File: config.mk
export PLATFORM = ihp-sg13g2
export DESIGN_NAME = clk_div_ctrl
export DESIGN_NICKNAME = d
export VERILOG_FILES = /design/src/rtl/clk_div_ctrl.sv
export SDC_FILE = /design/constraint.sdc
export NUM_CORES = 1
export LEC_CHECK = 0
export BUFFER_PORTS_ARGS = -buffer_cell sg13g2_buf_1
export CAP_MARGIN = 20
export CORE_ASPECT_RATIO = 1.5
export CORE_MARGIN = 24
export CORE_UTILIZATION = 44
export DETAILED_ROUTE_END_ITERATION = 10
export PLACE_DENSITY = 0.66
export SYNTH_ARGS = -nofsm -noshare
export SYNTH_HDL_FRONTEND = slang
export SYNTH_SLANG_ARGS = --single-unit
File: constraint.sdc
create_clock -name clk -period 1.4 [get_ports clk]
set_clock_uncertainty 0.1 [all_clocks]
set_input_delay 0.21 -clock clk [delete_from_list [all_inputs] [get_ports clk]]
set_output_delay 0.21 -clock clk [all_outputs]
set_load 0.01 [all_outputs]
File: src/rtl/clk_div_ctrl.sv
// Programmable clock divider with glitch-free start/stop
// and a valid/ready divisor update applied at period boundaries.
module clk_div_ctrl #(
  parameter int W       = 8,
  parameter int DEF_DIV = 5
) (
  input  logic         clk,
  input  logic         rst,
  input  logic         en,
  input  logic [W-1:0] div_in,
  input  logic         div_valid,
  output logic         div_ready,
  output logic         clk_out,
  output logic         tick,
  output logic         busy,
  output logic [W-1:0] cur_div,
  output logic         err
);

  typedef enum logic {IDLE, RUN} state_t;

  localparam logic [W-1:0] DEF = W'(DEF_DIV);
  localparam logic [W-1:0] ONE = W'(1);
  localparam logic [W-1:0] TWO = W'(2);

  state_t       state_q, state_d;
  logic [W-1:0] cnt_q, cnt_d;
  logic [W-1:0] cur_q, cur_d;
  logic [W-1:0] nxt_q, nxt_d;
  logic         pend_q, pend_d;
  logic         clk_q, clk_d;
  logic         tick_q, tick_d;
  logic         err_q, err_d;

  logic         accept;
  logic         bad;
  logic         last;
  logic [W-1:0] cnt_inc;
  logic [W-1:0] half;

  assign accept  = div_valid && !pend_q;
  assign bad     = div_in < TWO;
  assign last    = cnt_q == (cur_q - ONE);
  assign cnt_inc = cnt_q + ONE;
  assign half    = cur_q >> 1;

  // State register; reset aborts any period and drops a pending update
  always_ff @(posedge clk or posedge rst) begin
    if (rst) begin
      state_q <= IDLE;
      cnt_q   <= '0;
      cur_q   <= DEF;
      nxt_q   <= DEF;
      pend_q  <= 1'b0;
      clk_q   <= 1'b0;
      tick_q  <= 1'b0;
      err_q   <= 1'b0;
    end else begin
      state_q <= state_d;
      cnt_q   <= cnt_d;
      cur_q   <= cur_d;
      nxt_q   <= nxt_d;
      pend_q  <= pend_d;
      clk_q   <= clk_d;
      tick_q  <= tick_d;
      err_q   <= err_d;
    end
  end

  // Next-state: counting, boundary handling and divisor handshake
  always_comb begin
    state_d = state_q;
    cnt_d   = cnt_q;
    cur_d   = cur_q;
    nxt_d   = nxt_q;
    pend_d  = pend_q;
    clk_d   = clk_q;
    tick_d  = 1'b0;
    err_d   = accept && bad;
    unique case (state_q)
      IDLE: begin
        cnt_d = '0;
        clk_d = 1'b0;
        // An update caught on the stopping boundary lands here
        if (pend_q) begin
          cur_d  = nxt_q;
          pend_d = 1'b0;
        end
        if (accept && !bad) cur_d = div_in;
        if (en) begin
          state_d = RUN;
          clk_d   = 1'b1;
          tick_d  = 1'b1;
        end
      end
      RUN: begin
        if (!last) begin
          cnt_d = cnt_inc;
          clk_d = cnt_inc < half;
        end else begin
          cnt_d = '0;
          if (pend_q) begin
            cur_d  = nxt_q;
            pend_d = 1'b0;
          end
          if (en) begin
            clk_d  = 1'b1;
            tick_d = 1'b1;
          end else begin
            state_d = IDLE;
            clk_d   = 1'b0;
          end
        end
        // Acceptance only when nothing pends, so no clash with apply
        if (accept && !bad) begin
          nxt_d  = div_in;
          pend_d = 1'b1;
        end
      end
      default: state_d = IDLE;
    endcase
  end

  assign div_ready = !pend_q;
  assign clk_out   = clk_q;
  assign tick      = tick_q;
  assign busy      = state_q == RUN;
  assign cur_div   = cur_q;
  assign err       = err_q;

endmodule

Yosys cells after proc, flatten, opt, wreduce, memory -nomap -nowiden
Cells that the tools add are included.
- bits of input ports: 12
- logic and storage cells: 38
- flip-flop bits (word level): 29
- output and inout port bits: 13
- bitwise gates (word level): 1
- reduce and logical (&&, ||, !) cells: 6
- eq/ne operators: 3
- order comparisons: 2
- add/subtract/negate cells: 2
- mux-type cells: 16
- operator list (cell ; count):
    8-bit two-way mux ; 4
    8-bit case mux with 2 select lines ; 2
    8-bit by 1-bit adder with 8-bit output (second input constant) ; 1
    8-bit == test ; 1
    8-bit by 2-bit < comparator with 1-bit output (second input constant) ; 1
    8-bit by 7-bit < comparator with 1-bit output ; 1
    1-bit case mux with 2 select lines ; 4
    8-bit by 1-bit subtractor with 8-bit output (second input constant) ; 1
    1-bit two-way mux ; 6
    1-bit logical AND ; 3
    3-bit by 1-bit inequality test with 1-bit output (second input constant) ; 1
    1-bit zero test ; 2
    2-bit by 1-bit inequality test with 1-bit output (second input constant) ; 1
    2-bit AND reduction ; 1
    1-bit NOT ; 1

Logic depth before layout (Yosys ltp)
Gate-level depths: netlist of the first run.
- depth after elaboration: 5
- gate-level depth with buffers: 8
- gate-level depth less buffers: 6

Worst setup path before layout of the first run
Ideal clock, no wire load.
- kind: register to register
- start point: register cur_q[3], in the netlist cur_div[3]
- end point: register cur_q[1], in the netlist cur_div[1]
- path slack: -141 ps
- arrival time: 1322 ps
- required time: 1181 ps
- period minus slack after synthesis: 1541 ps
- path buffers: 1
- stages on the path, launching flop included: 8
- setup time: 119 ps
- cell sequence: dfrbpq_1 -> xnor2_1 -> mux2_1 -> mux2_1 -> a221oi_1 -> buf_8 -> mux2_1 -> or2_1
- cells in the longest elaborated chain, start to end: 3
- RTL lines (item ; line ; RTL):
    from (decl) ; 28 ; logic [W-1:0] cur_q, cur_d;
    from (signal assigned) ; 61 ; cur_q <= cur_d;
    8-bit by 1-bit subtractor with 8-bit output ; 43 ; assign last = cnt_q == (cur_q - ONE);
    8-bit == test ; 43 ;
    2-bit by 1-bit inequality test with 1-bit output (no line) ; -- ;
Every way passes these cells.
A chain may end at the register's enable or synchronous reset.

Worst setup path after layout of the first run
- start point: register cnt_q[3]
- end point: register cur_q[3], in the netlist cur_div[3]
- cells in the longest elaborated chain, start to end: 2
- RTL lines (item ; line ; RTL):
    from (decl) ; 27 ; logic [W-1:0] cnt_q, cnt_d;
    from (signal assigned) ; 60 ; cnt_q <= cnt_d;
    8-bit == test ; 43 ;
    2-bit by 1-bit inequality test with 1-bit output (no line) ; -- ;
Every way passes these cells.

==> results.toml, run 1 <==
[place]
portBuffers = 24
placed_cells = 302
place.detailed.hpwl_mm = 5.650
finalWeightedCongestion = 0.4807

[yosys]
post_synth_inst_count = 236
synth-seq-area-share = 0.3947
synth_area_per_cell_um2 = 15.25
synthDistinctLibCells = 31
synth.net_count = 248
synthesis.yosys.warnings = 1
flip_flop_and_latch_count_after_synthesis = 29
netlist_area_um2 = 3600

[global_route]
grt_max_degree = 9
global_route.overflow_total = 0
first_global_vias = 1862
antenna_violations_before_repair = 0
grt_first_pass_wirelength_mm = 11.20
globalRouteTotalUtil = 0.05233

[clock_network]
clock-root-buffer = "sg13g2_buf_4"
max-clock-path-buffers = 2
tritoncts_clock_tree = "done"
clkSlewWorstSetupHoldPaths_ns = 0.04
cts.sinks = 29
clk_latency_ns = 0.22
cts-buffers-inserted = 9
htreeDepth = 3

[final_layout]
multi_input_area_um2 = 1907
layout.cells.most_common_list = "80 x sg13g2_buf_1, 26 x sg13g2_nor2_1, 24 x sg13g2_dfrbpq_1"
layout-drive-gt1-share = 0.1056
final_cell_count_no_fill = 322
antenna_cells = 0
commonest_non_fill_non_tap_cell_in_the_layout = "sg13g2_buf_1"
area.sequential_um2 = 1430
nNetsFinal = 329
n_fill_cell = 468
syn_to_final_growth_pct = 19.30

[route]
detailedRoute.firstIterationViolations = 124
post_drt_via_cell_ratio = 5.733
postRouteAntennaNets = 0
top_layer_used = "Metal4"
wl_metal4_um = 134
route.layer.metal2.wl_mm = 4.219
metal3WireLength_mm = 2.625
iteration_count_of_the_initial_detailed_routing_pass = 4
routed_wl_mm = 6.979
route.detailed.drc = 0
num_vias = 1846
route.detailed.wl_per_inst_um = 21.67

[worst_setup_path]
timing.critical_path.to_type = "register"
worstPathRequired_ns = 1.40
r2r_setup_slack_ns = -0.06
cp_cell_sequence = "xnor2_1 -> mux2_1 -> mux2_1 -> a221oi_1 -> buf_1 -> mux2_2 -> or2_1"
cp_max_fo = 3
reg2reg_to = "cur_div[3]$_DFFE_PP0P_"
worstSetupPathDepth = 7
critical_path.most_common_cell = "sg13g2_mux2_1"
timing.critical_path.arrival_ns = 1.46
crit_path_start = "cnt_q[3]$_DFF_PP0_"
critPathBufInv = 1
worst-setup-path-type = "reg2reg"
cp-start-kind = "register"
cp-endpoint = "cur_div[3]$_DFFE_PP0P_"
r2r_start = "cnt_q[3]$_DFF_PP0_"
crit_path_top_delay_cell = "sg13g2_dfrbpq_2"
reg2reg_depth = 7
timing.critical_path.slowest_cell_delay_ns = 0.20
path_delay_family = "multiplexers"

[sta]
max_fanout_violation_count = 0
clock.fmax_ghz = 0.6848
setup_ws_ns = -0.06018
unrepaired_setup_endpoints_after_global_routing = "yes"
timing.final.hold_violations = 0
setup_viol_count_final = 17
timing.final.crit_share = 1.043
final.hold.worst_slack_ns = 0.04089
worst_slew_margin_rel = 0.8960
tightest_slew_ns = 0.2608
final_period_minus_worst_setup_slack_ns = 1.460
final_max_slew_viol_count = 0

[floorplan]
tap-cell-count = 0
design.die.area_um2 = 19350
die_h_um = 158.8
floorplan.rows = 28
floorplan.core_area_um2 = 7773
io_pins = 25
die_w_um = 121.9
initial_core_util = 0.4631

[power]
worst_ir_drop_vdd_mv = 6.925
power.density_nw_per_um2 = 371.1
power.total_mw = 1.594
leakage_nw = 234.5

[status]
failed_checks = "setup timing"
run_status = "finished, violations left"

[hold_path]
min-delay-path-class = "in2reg"

[job]
drv.max_cap_violation_count = 0
## power by group
part | internal (mW) | switching, mW
combinational | 0.0137 | 0.0182
clock | 0.273 | 0.217
sequential | 1.07 | 0
total | 1.36 | 0.236
## repair_timing
| item | CTS | global route |
|---|---|---|
| setup endpoints to repair | 18 | 20 |
| setup buffers | 1 | 3 |
| hold buffers | 0 | 0 |
| pin swaps | 1 | 3 |
| resized for setup | 2 | 4 |
| hold endpoints to repair | 0 | 0 |
## flip-flops by register name, summed over array words and instances (netlist names)
signal / flops
err: 1
nxt_q: 8
busy: 1
cur_div: 8
cnt_q: 8
clk_out: 1
tick: 1
pend_q: 1
## cells in the mapped netlist
| master | count | area, um2 |
|---|---|---|
| sg13g2_dfrbpq_1 | 29 | 1421 |
| sg13g2_and4_1 | 2 | 29.03 |
| sg13g2_nand3_1 | 2 | 18.14 |
| sg13g2_nor2_1 | 26 | 188.7 |
| sg13g2_xor2_1 | 2 | 29.03 |
| sg13g2_nor3_1 | 4 | 36.29 |
| sg13g2_mux2_1 | 16 | 290.3 |
| sg13g2_a21oi_1 | 8 | 72.58 |
| sg13g2_nor4_1 | 2 | 21.77 |
| sg13g2_and4_2 | 1 | 16.33 |
| sg13g2_buf_2 | 3 | 27.22 |
| sg13g2_nand2b_2 | 2 | 29.03 |
| sg13g2_o21ai_1 | 17 | 154.2 |
| sg13g2_buf_8 | 4 | 94.35 |
| sg13g2_a21o_1 | 4 | 50.80 |
| sg13g2_mux2_2 | 2 | 39.92 |
| sg13g2_nand3b_1 | 1 | 12.70 |
| sg13g2_a22oi_1 | 15 | 162.7 |
| sg13g2_and3_1 | 1 | 12.70 |
| sg13g2_xnor2_1 | 9 | 130.6 |
| sg13g2_buf_4 | 4 | 58.06 |
| sg13g2_or4_1 | 2 | 29.03 |
| sg13g2_inv_1 | 14 | 76.20 |
| sg13g2_nor2b_1 | 17 | 154.2 |
| sg13g2_or2_2 | 1 | 10.89 |
| sg13g2_nand2b_1 | 7 | 63.50 |
| sg13g2_a221oi_1 | 7 | 101.6 |
| sg13g2_and2_1 | 6 | 54.43 |
| sg13g2_nand2_1 | 17 | 123.4 |
| sg13g2_buf_1 | 5 | 36.29 |
| sg13g2_or2_1 | 6 | 54.43 |
## cell type report
class / count / area share
multi-input combinational: 177 / 0.4440
inverter: 14 / 0.01774
clock inverter: 3 / 0.003802
sequential: 29 / 0.3329
timing repair buffer: 86 / 0.1643
clock buffer: 13 / 0.03718
## kinds of logic (layout without fill, tap and decap cells)
group	after synthesis	after routing	share of synthesized area
AND/OR/NAND/NOR	97	97	0.2374
AO/OA/AOI/OAI	51	51	0.1506
buffers and inverters	30	116	0.08116
flip-flops	29	29	0.3947
multiplexers	18	18	0.09175
XOR/XNOR	11	11	0.04436
## through the flow
stage	TNS, ns	util	worst slack [ns]	area, um2
floorplan	-0.2975	-	-0.09007	3620
global placement	-0.1280	0.5224	-0.03273	4061
detailed placement	-0.6487	0.5224	-0.07311	4061
CTS	-0.4610	0.5465	-0.04392	4248
global route	-2.246	0.5525	-0.1415	4295
finish	-0.6020	0.5525	-0.06018	4295
## metal layers
layer / up-vias / global-route usage
Metal4: 0 / 0
Metal3: 21 / 0.07159
Metal5: - / 0
Metal1: 1003 / -
Metal2: 822 / 0.1444
## worst min-delay path by stage
| stage | from | endpoint | slack, ns | depth (start not counted) |
|---|---|---|---|---|
| after floorplan | nxt_q[0]$_DFFE_PP1P_ | nxt_q[0]$_DFFE_PP1P_ | 0.16 | 2 |
| after global placement | nxt_q[0]$_DFFE_PP1P_ | nxt_q[0]$_DFFE_PP1P_ | 0.17 | 2 |
| after global routing | div_in[0] | nxt_q[0]$_DFFE_PP1P_ | 0.02 | 2 |
| final | div_in[0] | nxt_q[0]$_DFFE_PP1P_ | 0.04 | 2 |
| after CTS | div_in[0] | nxt_q[0]$_DFFE_PP1P_ | 0.03 | 2 |
| after detailed placement | nxt_q[0]$_DFFE_PP1P_ | nxt_q[0]$_DFFE_PP1P_ | 0.18 | 2 |
(Power assumes the default switching activity.)
==> run 2, diff against run 1 <==
--- a/config.mk
+++ b/config.mk
@@ -5,13 +5,14 @@
 export SDC_FILE = /design/constraint.sdc
 export NUM_CORES = 1
 export LEC_CHECK = 0
+export ABC_AREA = 1
 export BUFFER_PORTS_ARGS = -buffer_cell sg13g2_buf_1
 export CAP_MARGIN = 20
 export CORE_ASPECT_RATIO = 1.5
 export CORE_MARGIN = 24
 export CORE_UTILIZATION = 44
 export DETAILED_ROUTE_END_ITERATION = 10
-export PLACE_DENSITY = 0.66
+export PLACE_DENSITY = 0.65
 export SYNTH_ARGS = -nofsm -noshare
 export SYNTH_HDL_FRONTEND = slang
 export SYNTH_SLANG_ARGS = --single-unit
==> run 2 against run 1 <==
Effect of this change: the run still ends with setup timing unresolved; worst hold slack better by 0.013 ns; critical endpoint is now cur_div[2]$_DFFE_PP1P_; setup slack worse by 0.076 ns; critical path type unchanged; first-iteration DRC count down 68%; critical path depth up 6; non-clock buffer count down 11; via count down 17%; routed wire length down 20%; count of clock-buffer cells in the layout unchanged; sequential power up 64%; sequential share of layout area up 4.7 points; utilization up 4.2 points.
==> results.toml, run 2 <==
[floorplan]
io_pins = 25
floorplan.rows = 25
initial_core_util = 0.4699
floorplan.core_area_um2 = 6305
die_w_um = 115
tap-cell-count = 0
design.die.area_um2 = 17080
die_h_um = 148.5

[sta]
timing.final.crit_share = 1.097
final_max_slew_viol_count = 0
setup_viol_count_final = 18
tightest_slew_ns = 0.2969
setup_ws_ns = -0.1361
timing.final.hold_violations = 0
clock.fmax_ghz = 0.6510
final_period_minus_worst_setup_slack_ns = 1.536
worst_slew_margin_rel = 0.8816
max_fanout_violation_count = 0
unrepaired_setup_endpoints_after_global_routing = "yes"

[worst_setup_path]
cp_cell_sequence = "inv_4 -> nand3_1 -> buf_1 -> xnor2_1 -> xnor2_1 -> nor2_2 -> nand2_2 -> nor2_2 -> nand2_2 -> nand2_2 -> nand2_2 -> nand2_2 -> nand2_2"
worst-setup-path-type = "reg2reg"
crit_path_top_delay_cell = "sg13g2_dfrbpq_2"
critical_path.most_common_cell = "sg13g2_nand2_2"
timing.critical_path.to_type = "register"
timing.critical_path.slowest_cell_delay_ns = 0.20
worstPathRequired_ns = 1.41
cp-start-kind = "register"
r2r_setup_slack_ns = -0.14
timing.critical_path.arrival_ns = 1.54
cp_max_fo = 8

[yosys]
simple_gate_area_share_of_the_yosys_netlist = 0.3209
main_combinational_cell_family_by_area_after_synthesis = "simple AND/OR/NAND/NOR gates"
post_synth_most_frequent_cells = "71 x sg13g2_nand2_1, 29 x sg13g2_dfrbpq_1, 21 x sg13g2_inv_1"
post_synth_xor_area_fraction = 0.04899
synth-main-ff-cell = "sg13g2_dfrbpq_1"
synthesis.yosys.warnings = 1
netlist_area_um2 = 2963
yosys.area.top_type = "sg13g2_dfrbpq_1"
synth_compound_gate_area_share = 0.06796
synth.net_count = 221
synth-seq-area-share = 0.4795
yosys-top-cells-area = "sg13g2_dfrbpq_1 48%, sg13g2_nand2_1 17%, sg13g2_nand3_1 5.5%"
flip_flop_and_latch_count_after_synthesis = 29
synthDistinctLibCells = 22
portion_of_netlist_area_occupied_by_mux_cells = 0.01225
netlist.area_leader.share = 0.4795
post_synth_inst_count = 209
post-synth-top-count-cell = "sg13g2_nand2_1"
synth_area_per_cell_um2 = 14.18

[final_layout]
finalCoreUtilization = 0.5942
commonest_non_fill_non_tap_cell_in_the_layout = "sg13g2_buf_1"
final_design_area_no_fill_um2 = 3747
layout.cells.most_common_list = "66 x sg13g2_buf_1, 57 x sg13g2_nand2_1, 28 x sg13g2_dfrbpq_1"
antenna_cells = 0
nNetsFinal = 303
n_fill_cell = 367
syn_to_final_growth_pct = 26.45
layout-drive-gt1-share = 0.1622

[global_route]
antenna_violations_before_repair = 0
first_global_vias = 1571
grt_max_degree = 9
global_route.overflow_total = 0
grt_first_pass_wirelength_mm = 8.877
globalRouteTotalUtil = 0.04856

[power]
worst_ir_drop_vdd_mv = 11.40
leakage_nw = 175.3
power.density_nw_per_um2 = 974.1

[clock_network]
clk_latency_ns = 0.22
cts-buffers-inserted = 9
max-clock-path-buffers = 2
tritoncts_clock_tree = "done"
clock-root-buffer = "sg13g2_buf_4"
cts.sinks = 29
clkSlewWorstSetupHoldPaths_ns = 0.04
htreeDepth = 3

[hold_path]
min-delay-path-class = "in2reg"

[route]
detailedRoute.firstIterationViolations = 40
wl_metal4_um = 222
num_vias = 1529
postRouteAntennaNets = 0
metal3WireLength_mm = 2.058
post_drt_via_cell_ratio = 5.166
route.detailed.drc = 0
route.detailed.wl_per_inst_um = 18.77
route.layer.metal2.wl_mm = 3.275
routed_wl_mm = 5.556
iteration_count_of_the_initial_detailed_routing_pass = 4

[status]
failed_checks = "setup timing"
run_status = "finished, violations left"

[place]
placedInstanceArea_um2 = 3429
place.detailed.hpwl_mm = 4.346
portBuffers = 24
finalWeightedCongestion = 0.4815

[job]
drv.max_cap_violation_count = 0
run 2: stage by stage:
stage | hold slack [ns] | power [mW] | setup WS, ns | cells | setup TNS, ns
detailed placement | 0.1775 | 3.022 | -0.09358 | 273 | -1.045
global placement | 0.1710 | 2.998 | -0.05875 | 273 | -0.5355
CTS | 0.04172 | 3.561 | -0.06467 | 291 | -0.6121
finish | 0.05436 | 3.650 | -0.1361 | 296 | -1.269
global route | 0.04352 | 3.942 | -0.2375 | 296 | -3.146
floorplan | 0.1680 | 2.635 | 0.01481 | 209 | 0
run 2: cells by family (layout without fill, tap and decap cells):
family                 Yosys count  count (layout)
multiplexers                     2               2
buffers and inverters           26             113
XOR/XNOR                        10              10
AO/OA/AOI/OAI                   22              22
AND/OR/NAND/NOR                120             120
flip-flops                      29              29
run 2: layout make-up:
cell class | instances | area (um2) | share of cell area
clock buffers | 13 | 159.7 | 0.04261
clock inverters | 3 | 16.33 | 0.004358
inverters | 22 | 127.0 | 0.03390
multi-input cells | 154 | 1408 | 0.3758
flip-flops and latches | 29 | 1422 | 0.3797
repair buffers | 75 | 613.3 | 0.1637
run 2: repair_timing:
| action | 4_1_cts | 5_1_grt |
|---|---|---|
| setup endpoints to repair | 20 | 20 |
| pin swaps | 3 | 8 |
| cloned | 0 | 0 |
| gates resized for setup | 6 | 20 |
| hold endpoints to repair | 0 | 0 |
| hold buffers | 0 | 0 |
| setup buffers | 2 | 5 |
run 2: worst paths after layout:
path                                        start                     end  cells past startpoint
max                        cur_div[1]$_DFFE_PP0P_  cur_div[2]$_DFFE_PP1P_                     13
min                                     div_in[0]    nxt_q[0]$_DFFE_PP1P_                      2
max reg2reg                cur_div[1]$_DFFE_PP0P_  cur_div[2]$_DFFE_PP1P_                     13
min reg2reg                    cnt_q[0]$_DFF_PP0_      cnt_q[0]$_DFF_PP0_                      1
max in group asynchronous                     rst    nxt_q[3]$_DFFE_PP0P_                      3
min in group asynchronous                     rst      pend_q$_DFFE_PP0P_                      2
run 2: critical path: cells and delay by family (launching register included):
kind,cells,cell delay [ns]
DFF,1,0.20
xor gates and xnor gates,2,0.23
and+or+nand+nor,9,0.76
buffers and inverters,2,0.15
run 2: layer usage:
layer,vias to the layer above,part of all wire,global-route usage
Metal4,0,0.040,0
Metal5,-,0,0
Metal1,855,-,-
Metal3,38,0.37,0.07222
Metal2,636,0.59,0.1277
run 2: power by group:
part	total (mW)	switching [mW]	internal, mW
combinational	1.40	0.781	0.624
clock	0.495	0.222	0.273
sequential	1.75	0.144	1.61
